<file path="config.mk">
export PLATFORM = ihp-sg13g2
export DESIGN_NAME = lamp_ctrl_arb
export DESIGN_NICKNAME = d
export VERILOG_FILES = /design/src/rtl/lamp_ctrl_pkg.sv /design/src/rtl/btn_debounce.sv /design/src/rtl/lamp_ctrl_arb.sv
export SDC_FILE = /design/constraint.sdc
export NUM_CORES = 1
export LEC_CHECK = 0
export BUFFER_PORTS_ARGS = -buffer_cell sg13g2_buf_2
export CAP_MARGIN = 20
export CORE_UTILIZATION = 49
export CTS_BUF_LIST = sg13g2_buf_4
export CTS_CLUSTER_DIAMETER = 80
export CTS_CLUSTER_SIZE = 6
export DETAILED_ROUTE_END_ITERATION = 12
export PLACE_DENSITY_LB_ADDON = 0.25
export SLEW_MARGIN = 15
export SYNTH_ARGS = -nofsm -noshare
export SYNTH_HDL_FRONTEND = slang
export SYNTH_HIERARCHICAL = 1
export SYNTH_SLANG_ARGS = --single-unit
</file>
<file path="constraint.sdc">
create_clock -name clk -period 2.8 [get_ports clk]
set_clock_uncertainty 0.15 [all_clocks]
set_input_delay 0.14 -clock clk [delete_from_list [all_inputs] [get_ports clk]]
set_output_delay 0.14 -clock clk [all_outputs]
set_load 0.02 [all_outputs]
</file>
<file path="src/rtl/lamp_ctrl_pkg.sv">
// Shared types and sizing helpers for the stairwell lamp controller.
package lamp_ctrl_pkg;

   typedef enum logic [1:0] {
      LC_OFF  = 2'd0,
      LC_ON   = 2'd1,
      LC_WARN = 2'd2
   } lc_state_t;

   // Bits needed to hold the values 0..v-1, never less than one bit.
   function automatic int cw(input int v);
      return (v <= 2) ? 1 : $clog2(v);
   endfunction

   function automatic int imax(input int a, input int b);
      return (a > b) ? a : b;
   endfunction

endpackage

</file>
<file path="src/rtl/btn_debounce.sv">
// One wall button: 2-flop synchroniser, debounce counter and press detect.
// Debounced level resets to "pressed" so a button held through reset
// must be released before it can produce a press.
module btn_debounce
   import lamp_ctrl_pkg::*;
#(
   parameter int DB_CYC = 16
) (
   input  logic clk,
   input  logic rst,
   input  logic raw,
   output logic press
);

   localparam int CW = cw(DB_CYC);

   logic          s1, s2;
   logic          db, db_q;
   logic [CW-1:0] cnt;

   // Synchronise, then accept a new level after DB_CYC consecutive differing samples.
   always_ff @(posedge clk or negedge rst) begin
      if (!rst) begin
         s1   <= 1'b0;
         s2   <= 1'b0;
         db   <= 1'b1;
         db_q <= 1'b1;
         cnt  <= '0;
      end else begin
         s1   <= raw;
         s2   <= s1;
         db_q <= db;
         if (s2 == db) begin
            cnt <= '0;
         end else if (cnt == CW'(DB_CYC - 1)) begin
            db  <= s2;
            cnt <= '0;
         end else begin
            cnt <= cnt + CW'(1);
         end
      end
   end

   assign press = db & ~db_q;

endmodule

</file>
<file path="src/rtl/lamp_ctrl_arb.sv">
// Multi-way lamp controller: N_BTN debounced buttons, lowest-index
// arbitration, toggle FSM with auto-off timer and blinking warning window.
module lamp_ctrl_arb
   import lamp_ctrl_pkg::*;
#(
   parameter  int N_BTN       = 4,
   parameter  int DB_CYC      = 16,
   parameter  int TIMEOUT_CYC = 1000,
   parameter  int WARN_CYC    = 100,
   parameter  int BLINK_HALF  = 10,
   localparam int OW          = cw(N_BTN)
) (
   input  logic             clk,
   input  logic             rst,
   input  logic [N_BTN-1:0] btn,
   output logic             L,
   output logic             lamp_on,
   output logic [OW-1:0]    owner,
   output logic             toggle_pulse,
   output logic             timeout_pulse
);

   localparam int TW = cw(imax(TIMEOUT_CYC, WARN_CYC));
   localparam int BW = cw(BLINK_HALF);

   logic [N_BTN-1:0] press;
   logic             any_press;
   logic [OW-1:0]    grant;

   lc_state_t        state, state_n;
   logic [TW-1:0]    timer, timer_n;
   logic [BW-1:0]    blink, blink_n;
   logic             l_n, lamp_on_n, tog_n, tout_n;
   logic [OW-1:0]    owner_n;

   genvar i;
   generate
      for (i = 0; i < N_BTN; i++) begin : g_btn
         btn_debounce #(.DB_CYC(DB_CYC)) u_db (
            .clk   (clk),
            .rst   (rst),
            .raw   (btn[i]),
            .press (press[i])
         );
      end
   endgenerate

   // Lowest index wins; losing presses in the same cycle are dropped.
   always_comb begin
      any_press = 1'b0;
      grant     = '0;
      for (int k = N_BTN - 1; k >= 0; k--) begin
         if (press[k]) begin
            any_press = 1'b1;
            grant     = OW'(k);
         end
      end
   end

   // Register state, timers and every output so nothing glitches off-chip.
   always_ff @(posedge clk or negedge rst) begin
      if (!rst) begin
         state         <= LC_OFF;
         timer         <= '0;
         blink         <= '0;
         L             <= 1'b0;
         lamp_on       <= 1'b0;
         owner         <= '0;
         toggle_pulse  <= 1'b0;
         timeout_pulse <= 1'b0;
      end else begin
         state         <= state_n;
         timer         <= timer_n;
         blink         <= blink_n;
         L             <= l_n;
         lamp_on       <= lamp_on_n;
         owner         <= owner_n;
         toggle_pulse  <= tog_n;
         timeout_pulse <= tout_n;
      end
   end

   // Next state and next outputs; a press always beats a timer expiry.
   always_comb begin
      state_n = state;
      timer_n = timer;
      blink_n = blink;
      l_n     = L;
      owner_n = owner;
      tog_n   = 1'b0;
      tout_n  = 1'b0;
      case (state)
         LC_OFF: begin
            l_n = 1'b0;
            if (any_press) begin
               state_n = LC_ON;
               timer_n = TW'(TIMEOUT_CYC - 1);
               owner_n = grant;
               tog_n   = 1'b1;
               l_n     = 1'b1;
            end
         end
         LC_ON: begin
            if (any_press) begin
               state_n = LC_OFF;
               timer_n = '0;
               tog_n   = 1'b1;
               l_n     = 1'b0;
            end else if (timer == '0) begin
               state_n = LC_WARN;
               timer_n = TW'(WARN_CYC - 1);
               blink_n = '0;
               l_n     = 1'b0;
            end else begin
               timer_n = timer - TW'(1);
            end
         end
         LC_WARN: begin
            if (any_press) begin
               state_n = LC_ON;
               timer_n = TW'(TIMEOUT_CYC - 1);
               owner_n = grant;
               tog_n   = 1'b1;
               l_n     = 1'b1;
            end else if (timer == '0) begin
               state_n = LC_OFF;
               tout_n  = 1'b1;
               l_n     = 1'b0;
            end else begin
               timer_n = timer - TW'(1);
               if (blink == BW'(BLINK_HALF - 1)) begin
                  blink_n = '0;
                  l_n     = ~L;
               end else begin
                  blink_n = blink + BW'(1);
               end
            end
         end
         default: begin
            state_n = LC_OFF;
            timer_n = '0;
            blink_n = '0;
            l_n     = 1'b0;
         end
      endcase
      lamp_on_n = (state_n == LC_ON) || (state_n == LC_WARN);
   end

endmodule

</file>
==> results of run 1 <==
state kept, by name, summed over array words and instances, names as in the netlist:
register / flops
g_btn.u_db/cnt: 16
L: 1
lamp_on: 1
g_btn.u_db/s2: 4
timeout_pulse: 1
owner: 2
toggle_pulse: 1
state: 2
blink: 4
timer: 10
g_btn.u_db/s1: 4
g_btn.u_db/db: 4
g_btn.u_db/db_q: 4
power by group:
| group | switching, mW | total [mW] | internal [mW] |
|---|---|---|---|
| logic | 0.192 | 0.311 | 0.119 |
| registers | 0.0360 | 1.15 | 1.11 |
| clock network | 0.159 | 0.280 | 0.121 |
| total | 0.388 | 1.74 | 1.35 |
per-layer routing:
metal   vias up  part of all wire [%]  routed length (um)
Metal1     1055                     -                   -
Metal2      905                    53                3780
Metal3       35                    44                3100
Metal4        0                   3.2                 228
Metal5        -                     0                   0
cell families (layout without fill, tap and decap cells):
| group | after synthesis | count (layout) | synth area share, % |
|---|---|---|---|
| DFF | 54 | 54 | 56.3 |
| AOI/OAI and AO/OA | 61 | 61 | 12.4 |
| and+or+nand+nor | 114 | 114 | 21.4 |
| xor gates and xnor gates | 17 | 17 | 5.25 |
| muxes | 2 | 2 | 0.811 |
| buffers and inverters | 24 | 59 | 3.86 |
cells in the final DEF, fill, tap and decap left out, types with 2 or more instances in the layout:
cell,instances
buf_1,19
nor3_1,8
nor2_1,34
and2_1,2
nor4_1,4
buf_4,9
buf_2,11
xnor2_1,5
nand2b_1,2
inv_1,15
nand4_1,11
nand3_1,15
a21oi_1,15
nor2_2,4
a22oi_1,8
nor2b_1,6
dfrbpq_1,54
nand2_1,22
o21ai_1,34
xor2_1,12
dlygate4sd3_1,5
a21o_1,4
repair_timing:
item,4_1_cts,5_1_grt
resized for setup,0,0
endpoints found under the hold margin,9,0
hold buffers,5,0
setup buffers,0,0
path summary, 6_finish.rpt:
check	endpoint	slack, ns	cells past startpoint
worst min register to register	g_btn[1].u_db/s2$_DFF_PN0_	0.05	0
worst min-delay path	g_btn[1].u_db/s2$_DFF_PN0_	0.05	0
worst max register to register	blink[1]$_DFFE_PN0P_	1.20	5
worst max-delay path	blink[1]$_DFFE_PN0P_	1.20	5
min in group asynchronous	g_btn[2].u_db/s1$_DFF_PN0_	0.35	2
max in group asynchronous	blink[3]$_DFFE_PN0P_	1.61	4
final cells by class:
| type | instances | area, um2 | area share [%] |
|---|---|---|---|
| clock buffers | 9 | 131 | 2.59 |
| clock inverters | 2 | 10.9 | 0.216 |
| inverters | 13 | 70.8 | 1.40 |
| multi-input cells | 194 | 1870 | 37.1 |
| flip-flops and latches | 54 | 2650 | 52.4 |
| repair buffers | 35 | 319 | 6.32 |
==> summary.txt, run 1 <==
Routed WL -> 7110 um
Buf/Inv on CP -> 0
Avg WL per Cell -> 23.2 um
setup tns final -> 0 ns
worst setup path start -> timer[1]$_DFFE_PN0P_
fraction of layout cells with a size suffix above 1 -> 8.79%
placed cells -> 291
Starting Density -> 51.0%
worst reg2reg startpoint -> timer[1]$_DFFE_PN0P_
Metal4 Track Usage GR -> 0%
CP arrival -> 1.56 ns
post-synthesis register bit count -> 54
final instance area -> 5050 um2
final hold vios -> 0
minimum clock period after layout -> 1.60 ns
crit path cell chain -> nor3_2 -> nand4_1 -> mux2_2 -> nand4_1 -> o21ai_1
post-detailed-route DRC marker count -> 0
Mapped Cells -> 272
Critical Path End Type -> register
max-fanout violation count -> 0
relative slew slack -> 83.9%
grt Metal3 use -> 9.31%
final setup vio count -> 0
CTS H-Tree Depth -> 3
total CTS buffers -> 9
die width -> 133 um
cell area power density -> 344 nW/um2
Syn Nets -> 278
RSZ-0062 raised after global routing -> false
Critical Path Max Stage Delay -> 0.42 ns
Final ANT Viol Nets -> 0
Port Buffers -> 11
# rows -> 25
diode count -> 0
Setup WS post-layout -> 1.20 ns
Req. time, crit path -> 2.75 ns
total die area -> 17700 um2
fmax -> 623 MHz
Pre-antenna DRT Iters -> 4
most common library cells after synthesis -> dfrbpq_1, nor2_1, o21ai_1, nand2_1
vias per inst -> 6.50
post-synthesis sequential area ratio -> 56.3%
CTS clk-pin slew, worst paths -> 0.05 ns
deepest clock path buffer count -> 2
Synth Area per Inst -> 17.3 um2
Vias -> 1995
YS warnings -> 7
status -> finished, final reports clean
worst hold path class -> register to register
CORE AREA -> 9210 um2
CTS Sinks -> 54
worst hold start -> g_btn[1].u_db/s1$_DFF_PN0_
Post-Place Cell Area -> 4830 um2
Well Taps -> 0
Final Non-Filler Cells -> 307
Die Y -> 133 um
Worst-Margin Slew -> 0.403 ns
top post-synthesis cells by area -> dfrbpq_1, o21ai_1, nor2_1, xor2_1, nand2_1
placed wire-length estimate -> 5180 um
pin count of the biggest net entering global routing -> 9
Startpoint Class -> register
global route total overflow -> 0
final worst path period share -> 57.3%
Nets -> 313
GRT busiest layer -> Metal2
Final GP Congestion -> 0.461
Netlist cell types -> 29
Main synth FF type -> dfrbpq_1
leak pwr -> 283 nW
GR Layer Usage Metal2 -> 15.7%
Min Hold Slack -> 0.0466 ns
First DRT Iteration DRCs -> 145
VDD IR max -> 0.00196 V
Fill cells -> 502
Crit Path Max Fanout -> 8
later-pin clock latency in the skew report -> 0.24 ns
Area Overhead vs Synth -> 7.45%
vias in the first global route -> 2049
first-pass GRT wire length -> 12100 um
top-area cell type share of the netlist area -> 56.3%
GRT Util Overall -> 6.06%
initial antenna violation count -> 0
largest area contributor in the netlist -> dfrbpq_1
TritonCTS clock tree -> built
I/O pins -> 12
Top cell by count, worst path -> nand4_1
Final Core Density -> 54.8%
largest delay contributor family on the critical path -> simple AND/OR/NAND/NOR gates
top-count cell post-synth -> dfrbpq_1
Synth Cell Area -> 4700 um2
Setup Crit Path Kind -> register to register
max-slew violation count -> 0
Worst path slowest cell -> nand4_1
pre-CTS setup slack -> 1.24 ns
root buf cell -> buf_4
total power -> 1.74 mW
Max-Cap Viols -> 0
(Power assumes the default switching activity.)
==> run 2, diff against run 1 <==
--- a/config.mk
+++ b/config.mk
@@ -5,6 +5,7 @@
 export SDC_FILE = /design/constraint.sdc
 export NUM_CORES = 1
 export LEC_CHECK = 0
+export ABC_AREA = 1
 export BUFFER_PORTS_ARGS = -buffer_cell sg13g2_buf_2
 export CAP_MARGIN = 20
 export CORE_UTILIZATION = 49
==> constraint.sdc (replaced) <==
create_clock -name clk -period 1.4 [get_ports clk]
set_clock_uncertainty 0.15 [all_clocks]
set_input_delay 0.07 -clock clk [delete_from_list [all_inputs] [get_ports clk]]
set_output_delay 0.07 -clock clk [all_outputs]
set_load 0.02 [all_outputs]
==> summary.txt, run 2 <==
status -> finished with violations
failing checks -> setup timing
total die area -> 17100 um2 (-3.2%)
Worst-Margin Slew -> 0.216 ns (-0.187 ns)
VDD IR max -> 0.00717 V (+270%)
RSZ-0062 raised after global routing -> true
Main synth FF type -> dfrbpq_1
final worst path period share -> 102% (+45 points)
First DRT Iteration DRCs -> 81 (-44%)
top post-synthesis cells by area -> dfrbpq_1, nand2_1, nand3_1, inv_1, nor2_1
Top cell by count, worst path -> nand2_2
reg2reg setup slack -> -0.03 ns (-1.23 ns)
Pint -> 3.07 mW (+130%)
setup tns final -> -0.126 ns (-0.126 ns)
initial antenna violation count -> 0 (unchanged)
relative slew slack -> 91.4% (+7.4 points)
combinational power share -> 28.4% (+10 points)
worst hold path class -> register to register
Die Y -> 131 um (-1.6%)
CTS clk-pin slew, worst paths -> 0.05 ns (about the same)
Final Non-Filler Cells -> 339 (+10%)
Post-Place Cell Area -> 4780 um2 (-1.1%)
Top reg by flops -> g_btn.u_db/cnt
Starting Density -> 51.9% (+0.85 points)
CP arrival -> 1.40 ns (-0.16 ns)
Buf/Inv on CP -> 1 (+1)
Mapped Cells -> 281 (+3.3%)
Well Taps -> 0 (unchanged)
Nets -> 345 (+10%)
first-pass GRT wire length -> 10000 um (-17%)
Top Registers -> g_btn.u_db/cnt x16, timer x10
placed cells -> 316 (+8.6%)
Setup WS post-layout -> -0.0302 ns (-1.23 ns)
root buf cell -> buf_4
YS warnings -> 7 (unchanged)
TritonCTS clock tree -> built
Startpoint Class -> register
Syn Nets -> 287 (+3.2%)
max reg flops -> 16 (unchanged)
minimum clock period after layout -> 1.43 ns (-0.174 ns)
Worst path slowest cell -> nand4_1
deepest clock path buffer count -> 2 (unchanged)
Avg WL per Cell -> 17.9 um (-23%)
pin count of the biggest net entering global routing -> 9 (unchanged)
# rows -> 24 (-4.0%)
CTS H-Tree Depth -> 3 (unchanged)
crit path cell chain -> nor2_2 -> nand4_1 -> nor3_2 -> nand4_1 -> nand2_2 -> nand2_2 -> inv_4 -> nand2_2 -> nand2_2
Max-Cap Viols -> 0 (unchanged)
post-detailed-route DRC marker count -> 0 (unchanged)
Port Buffers -> 11 (unchanged)
final hold vios -> 0 (unchanged)
leading cell types in the layout, fill and taps excluded -> dfrbpq_1, nand2_1, inv_1
vias in the first global route -> 1819 (-11%)
GRT Util Overall -> 5.19% (-0.87 points)
CTS Sinks -> 54 (unchanged)
I/O pins -> 12 (unchanged)
leak pwr -> 242 nW (-14%)
Final ANT Viol Nets -> 0 (unchanged)
Synth Cell Area -> 4500 um2 (-4.3%)
Sw Share -> 24.2% (+1.9 points)
top-area cell type share of the netlist area -> 58.8% (+2.5 points)
Crit Path Max Fanout -> 7 (-1)
post-synthesis register bit count -> 54 (unchanged)
Vias -> 1864 (-6.6%)
Synth Area per Inst -> 16.0 um2 (-7.4%)
fraction of layout cells with a size suffix above 1 -> 20.1% (+11 points)
largest delay contributor family on the critical path -> simple AND/OR/NAND/NOR gates
Clk pwr share -> 13.5% (-2.6 points)
max-slew violation count -> 0 (unchanged)
CORE AREA -> 8670 um2 (-5.9%)
Flop pwr share -> 58.1% (-7.8 points)
Netlist cell types -> 22 (-24%)
later-pin clock latency in the skew report -> 0.24 ns (about the same)
placed wire-length estimate -> 4480 um (-14%)
Setup Crit Path Kind -> register to register
max-fanout violation count -> 0 (unchanged)
diode count -> 0 (unchanged)
vias per inst -> 5.50 (-15%)
Pre-antenna DRT Iters -> 4 (unchanged)
Routed WL -> 6070 um (-15%)
die width -> 131 um (-1.6%)
Area Overhead vs Synth -> 14.9%
largest area contributor in the netlist -> dfrbpq_1
total CTS buffers -> 9 (unchanged)
top-count cell post-synth -> nand2_1
Req. time, crit path -> 1.37 ns (-1.38 ns)
final setup vio count -> 9 (+9)
post-synthesis sequential area ratio -> 58.8% (+2.5 points)
Final GP Congestion -> 0.463 (+0.48%)
switching power total -> 0.980 mW (+150%)
global route total overflow -> 0 (unchanged)
most common cell after layout, fill and taps aside -> dfrbpq_1
Critical Path Max Stage Delay -> 0.22 ns (-0.20 ns)
most common library cells after synthesis -> nand2_1, dfrbpq_1, inv_1, nor2_1, nand3_1
Critical Path End Type -> register
final instance area -> 5160 um2 (+2.3%)
cell area power density -> 785 nW/um2 (+130%)
fmax -> 699 MHz (+12%)
-- run 2: cell types whose count changed after synthesis, moves of 5 or more --
cell     previous run  this run
a21oi_1            15         8
nand3_1            15        26
nand4_1            11         3
nand2_2             0        10
inv_1              13        40
xor2_1             12         1
o21ai_1            34         5
inv_2               0         5
buf_1               8         0
nand2_1            22        60
nor2_1             34        29
-- run 2: power groups by stage --
stage	clock network, mW	registers [mW]	logic (mW)
6_report	0.546	2.35	1.15
3_3_place_gp	0	2.37	0.786
5_1_grt	0.616	2.37	1.26
4_1_cts	0.560	2.35	0.809
2_1_floorplan	0	2.36	0.551
3_5_place_dp	0	2.38	0.791
-- run 2: cells by family (layout without fill, tap and decap cells) --
logic type,Yosys count,after routing,share of synthesized area (%)
and+or+nand+nor,155,155,28.8
buffers and inverters,46,104,5.89
AOI/OAI and AO/OA,18,18,3.87
DFF,54,54,58.8
xor gates and xnor gates,8,8,2.58
-- run 2: routing by layer --
layer   GRT usage [%]  wire, um
Metal2           13.6      3530
Metal3           7.91      2510
Metal4              0        31
Metal5              0         0
-- run 2: what timing repair did --
action                                  4_1_cts  5_1_grt
setup buffers                                 0        7
hold buffers                                  5        0
endpoints found under the hold margin         8        0
endpoints found under the setup margin        0       16
gates resized for setup                       0       23
-- run 2: path summary, 6_finish.rpt --
check                                      startpoint                          to  cells past startpoint
setup / recovery                 timer[1]$_DFFE_PN0P_        timer[3]$_DFFE_PN0P_                      9
hold / removal             g_btn[2].u_db/s1$_DFF_PN0_  g_btn[2].u_db/s2$_DFF_PN0_                      0
setup reg to reg                 timer[1]$_DFFE_PN0P_        timer[3]$_DFFE_PN0P_                      9
hold reg to reg            g_btn[2].u_db/s1$_DFF_PN0_  g_btn[2].u_db/s2$_DFF_PN0_                      0
max in group asynchronous                         rst        blink[3]$_DFFE_PN0P_                      4
min in group asynchronous                         rst  g_btn[3].u_db/s2$_DFF_PN0_                      2
-- run 2: area by class of cell --
| class | instances | area (um2) |
|---|---|---|
| Clock buffer | 9 | 131 |
| Clock inverter | 2 | 10.9 |
| Fill cell | 475 | 3500 |
| Inverter | 46 | 265 |
| Multi-Input combinational cell | 181 | 1660 |
| Sequential cell | 54 | 2650 |
| Timing Repair Buffer | 47 | 445 |
-- run 2: metrics by stage --
step	setup WS (ns)	power, mW	hold WS [ns]	utilization [%]
6_report	-0.0302	4.05	0.0469	59.6
2_1_floorplan	0.0830	2.91	-0.0478	-
3_5_place_dp	0.0204	3.17	0.0119	55.1
5_1_grt	-0.136	4.24	0.0523	59.6
3_3_place_gp	0.0335	3.16	0.0115	55.1
4_1_cts	0.0118	3.71	0.0480	57.7
==> run 3, diff against run 2 <==
--- a/config.mk
+++ b/config.mk
@@ -14,6 +14,7 @@
 export CTS_CLUSTER_SIZE = 6
 export DETAILED_ROUTE_END_ITERATION = 12
 export PLACE_DENSITY_LB_ADDON = 0.25
+export SKIP_CTS_REPAIR_TIMING = 1
 export SLEW_MARGIN = 15
 export SYNTH_ARGS = -nofsm -noshare
 export SYNTH_HDL_FRONTEND = slang
==> summary.txt, run 3 (synthesis results as in run 2) <==
status -> finished with violations
failing checks -> setup timing
I/O pins -> 12 (unchanged)
diode count -> 0 (unchanged)
CTS clk-pin slew, worst paths -> 0.05 ns (about the same)
most common cell after layout, fill and taps aside -> dfrbpq_1
TritonCTS clock tree -> built
FF-to-FF path depth -> 9 (unchanged)
Top cell by count, worst path -> nand2_2
Worst path slowest cell -> nand4_1
Fill cells -> 475 (unchanged)
RSZ-0062 raised after global routing -> true
Worst-Margin Slew -> 0.216 ns (-0.000278 ns)
global route total overflow -> 0 (unchanged)
Critical Path End Type -> register
max-slew violation count -> 0 (unchanged)
Setup WS post-layout -> -0.0348 ns (-0.00465 ns)
Well Taps -> 0 (unchanged)
Routed WL -> 6090 um (+0.26%)
final setup vio count -> 11 (+2)
die width -> 131 um (unchanged)
later-pin clock latency in the skew report -> 0.24 ns (about the same)
Buf/Inv on CP -> 1 (unchanged)
Startpoint Class -> register
GRT Util Overall -> 5.13% (-0.059 points)
initial antenna violation count -> 0 (unchanged)
crit path cell chain -> nor2_2 -> nand4_1 -> nor3_2 -> nand4_1 -> nand2_2 -> nand2_2 -> inv_4 -> nand2_2 -> nand2_2
pre-CTS setup slack -> 0.0204 ns (unchanged)
root buf cell -> buf_4
CTS H-Tree Depth -> 3 (unchanged)
final hold vios -> 0 (unchanged)
reg2reg setup slack -> -0.03 ns (about the same)
largest delay contributor family on the critical path -> simple AND/OR/NAND/NOR gates
Crit Path Max Fanout -> 7 (unchanged)
leak pwr -> 242 nW (unchanged)
Port Buffers -> 11 (unchanged)
relative slew slack -> 91.4% (about the same)
Req. time, crit path -> 1.37 ns (about the same)
CORE AREA -> 8670 um2 (unchanged)
Hold Path End -> g_btn[2].u_db/s2$_DFF_PN0_
CP arrival -> 1.41 ns (about the same)
max-fanout violation count -> 0 (unchanged)
vias per inst -> 5.49 (-0.21%)
first-pass GRT wire length -> 9910 um (-1.3%)
First DRT Iteration DRCs -> 90 (+11%)
Vias -> 1860 (-0.21%)
post-detailed-route DRC marker count -> 0 (unchanged)
worst hold path class -> register to register
Final Core Density -> 59.6% (unchanged)
Critical Path Max Stage Delay -> 0.22 ns (about the same)
leading cell types in the layout, fill and taps excluded -> dfrbpq_1, nand2_1, inv_1
Avg WL per Cell -> 17.9 um (+0.26%)
cell area power density -> 786 nW/um2 (+0.12%)
total die area -> 17100 um2 (unchanged)
worst hold start -> g_btn[2].u_db/s1$_DFF_PN0_
# rows -> 24 (unchanged)
Max-Cap Viols -> 0 (unchanged)
Post-Place Cell Area -> 4780 um2 (unchanged)
Area Overhead vs Synth -> 14.9% (unchanged)
Critical R2R Capture -> timer[3]$_DFFE_PN0P_
pin count of the biggest net entering global routing -> 9 (unchanged)
Die Y -> 131 um (unchanged)
final instance area -> 5160 um2 (unchanged)
worst reg2reg startpoint -> timer[1]$_DFFE_PN0P_
setup tns final -> -0.179 ns (-0.0530 ns)
final worst path period share -> 102% (+0.33 points)
placed wire-length estimate -> 4480 um (unchanged)
Final ANT Viol Nets -> 0 (unchanged)
Starting Density -> 51.9% (unchanged)
vias in the first global route -> 1797 (-1.2%)
Pre-antenna DRT Iters -> 4 (unchanged)
Hold Path Stages -> 0 (unchanged)
Top reg by flops -> g_btn.u_db/cnt
VDD IR max -> 0.00720 V (+0.48%)
Nets -> 345 (unchanged)
max reg flops -> 16 (unchanged)
Top Registers -> g_btn.u_db/cnt x16, timer x10
total CTS buffers -> 9 (unchanged)
Final GP Congestion -> 0.463 (unchanged)
fraction of layout cells with a size suffix above 1 -> 20.1% (unchanged)
Levels on crit path -> 9 (unchanged)
deepest clock path buffer count -> 2 (unchanged)
Setup Crit Path Kind -> register to register
minimum clock period after layout -> 1.43 ns (+0.00465 ns)
CTS Sinks -> 54 (unchanged)
fmax -> 697 MHz (-0.32%)
run 3: cell counts in the layout (fill, tap and decap cells not counted):
No cell type changed its count.
run 3: metal layers:
layer | GRT usage [%] | wire length (um) | up-vias
Metal4 | 0 | 24 | 0
Metal3 | 7.85 | 2510 | 10
Metal2 | 13.4 | 3550 | 806
Metal1 | - | - | 1044
Metal5 | 0 | 0 | -
run 3: cell type report:
| class | instances | area, um2 | area share [%] |
|---|---|---|---|
| multi-input combinational | 181 | 1660 | 32.2 |
| inverter | 46 | 265 | 5.13 |
| clock inverter | 2 | 10.9 | 0.211 |
| timing repair buffer | 47 | 445 | 8.61 |
| clock buffer | 9 | 131 | 2.53 |
| sequential | 54 | 2650 | 51.3 |
run 3: report_power, final:
group | total, mW | switching, mW | internal (mW)
logic | 1.16 | 0.601 | 0.555
registers | 2.35 | 0.0788 | 2.28
clock network | 0.546 | 0.305 | 0.241
total | 4.06 | 0.985 | 3.07
run 3: through the flow:
stage	hold slack [ns]	std cells	power (mW)
floorplan	-0.0478	281	2.91
global placement	0.0115	316	3.16
detailed placement	0.0119	316	3.17
CTS	-0.241	327	3.71
global route	0.0523	339	4.24
finish	0.0469	339	4.06
run 3: worst register-to-register path: stages (launching register included):
cell	delay, ns
dfrbpq_2	0.20
nor2_2	0.06
nand4_1	0.17
nor3_2	0.15
nand4_1	0.22
nand2_2	0.08
nand2_2	0.14
inv_4	0.07
nand2_2	0.06
nand2_2	0.04
run 3: worst max path at each step:
stage               slack, ns                 start                    to
finish                  -0.03  timer[1]$_DFFE_PN0P_  timer[3]$_DFFE_PN0P_
global route            -0.14  timer[1]$_DFFE_PN0P_  timer[3]$_DFFE_PN0P_
CTS                      0.01  timer[0]$_DFFE_PN0P_  timer[3]$_DFFE_PN0P_
global placement         0.03  timer[1]$_DFFE_PN0P_  timer[4]$_DFFE_PN0P_
floorplan                0.08  timer[0]$_DFFE_PN0P_  timer[3]$_DFFE_PN0P_
detailed placement       0.02  timer[0]$_DFFE_PN0P_  timer[3]$_DFFE_PN0P_
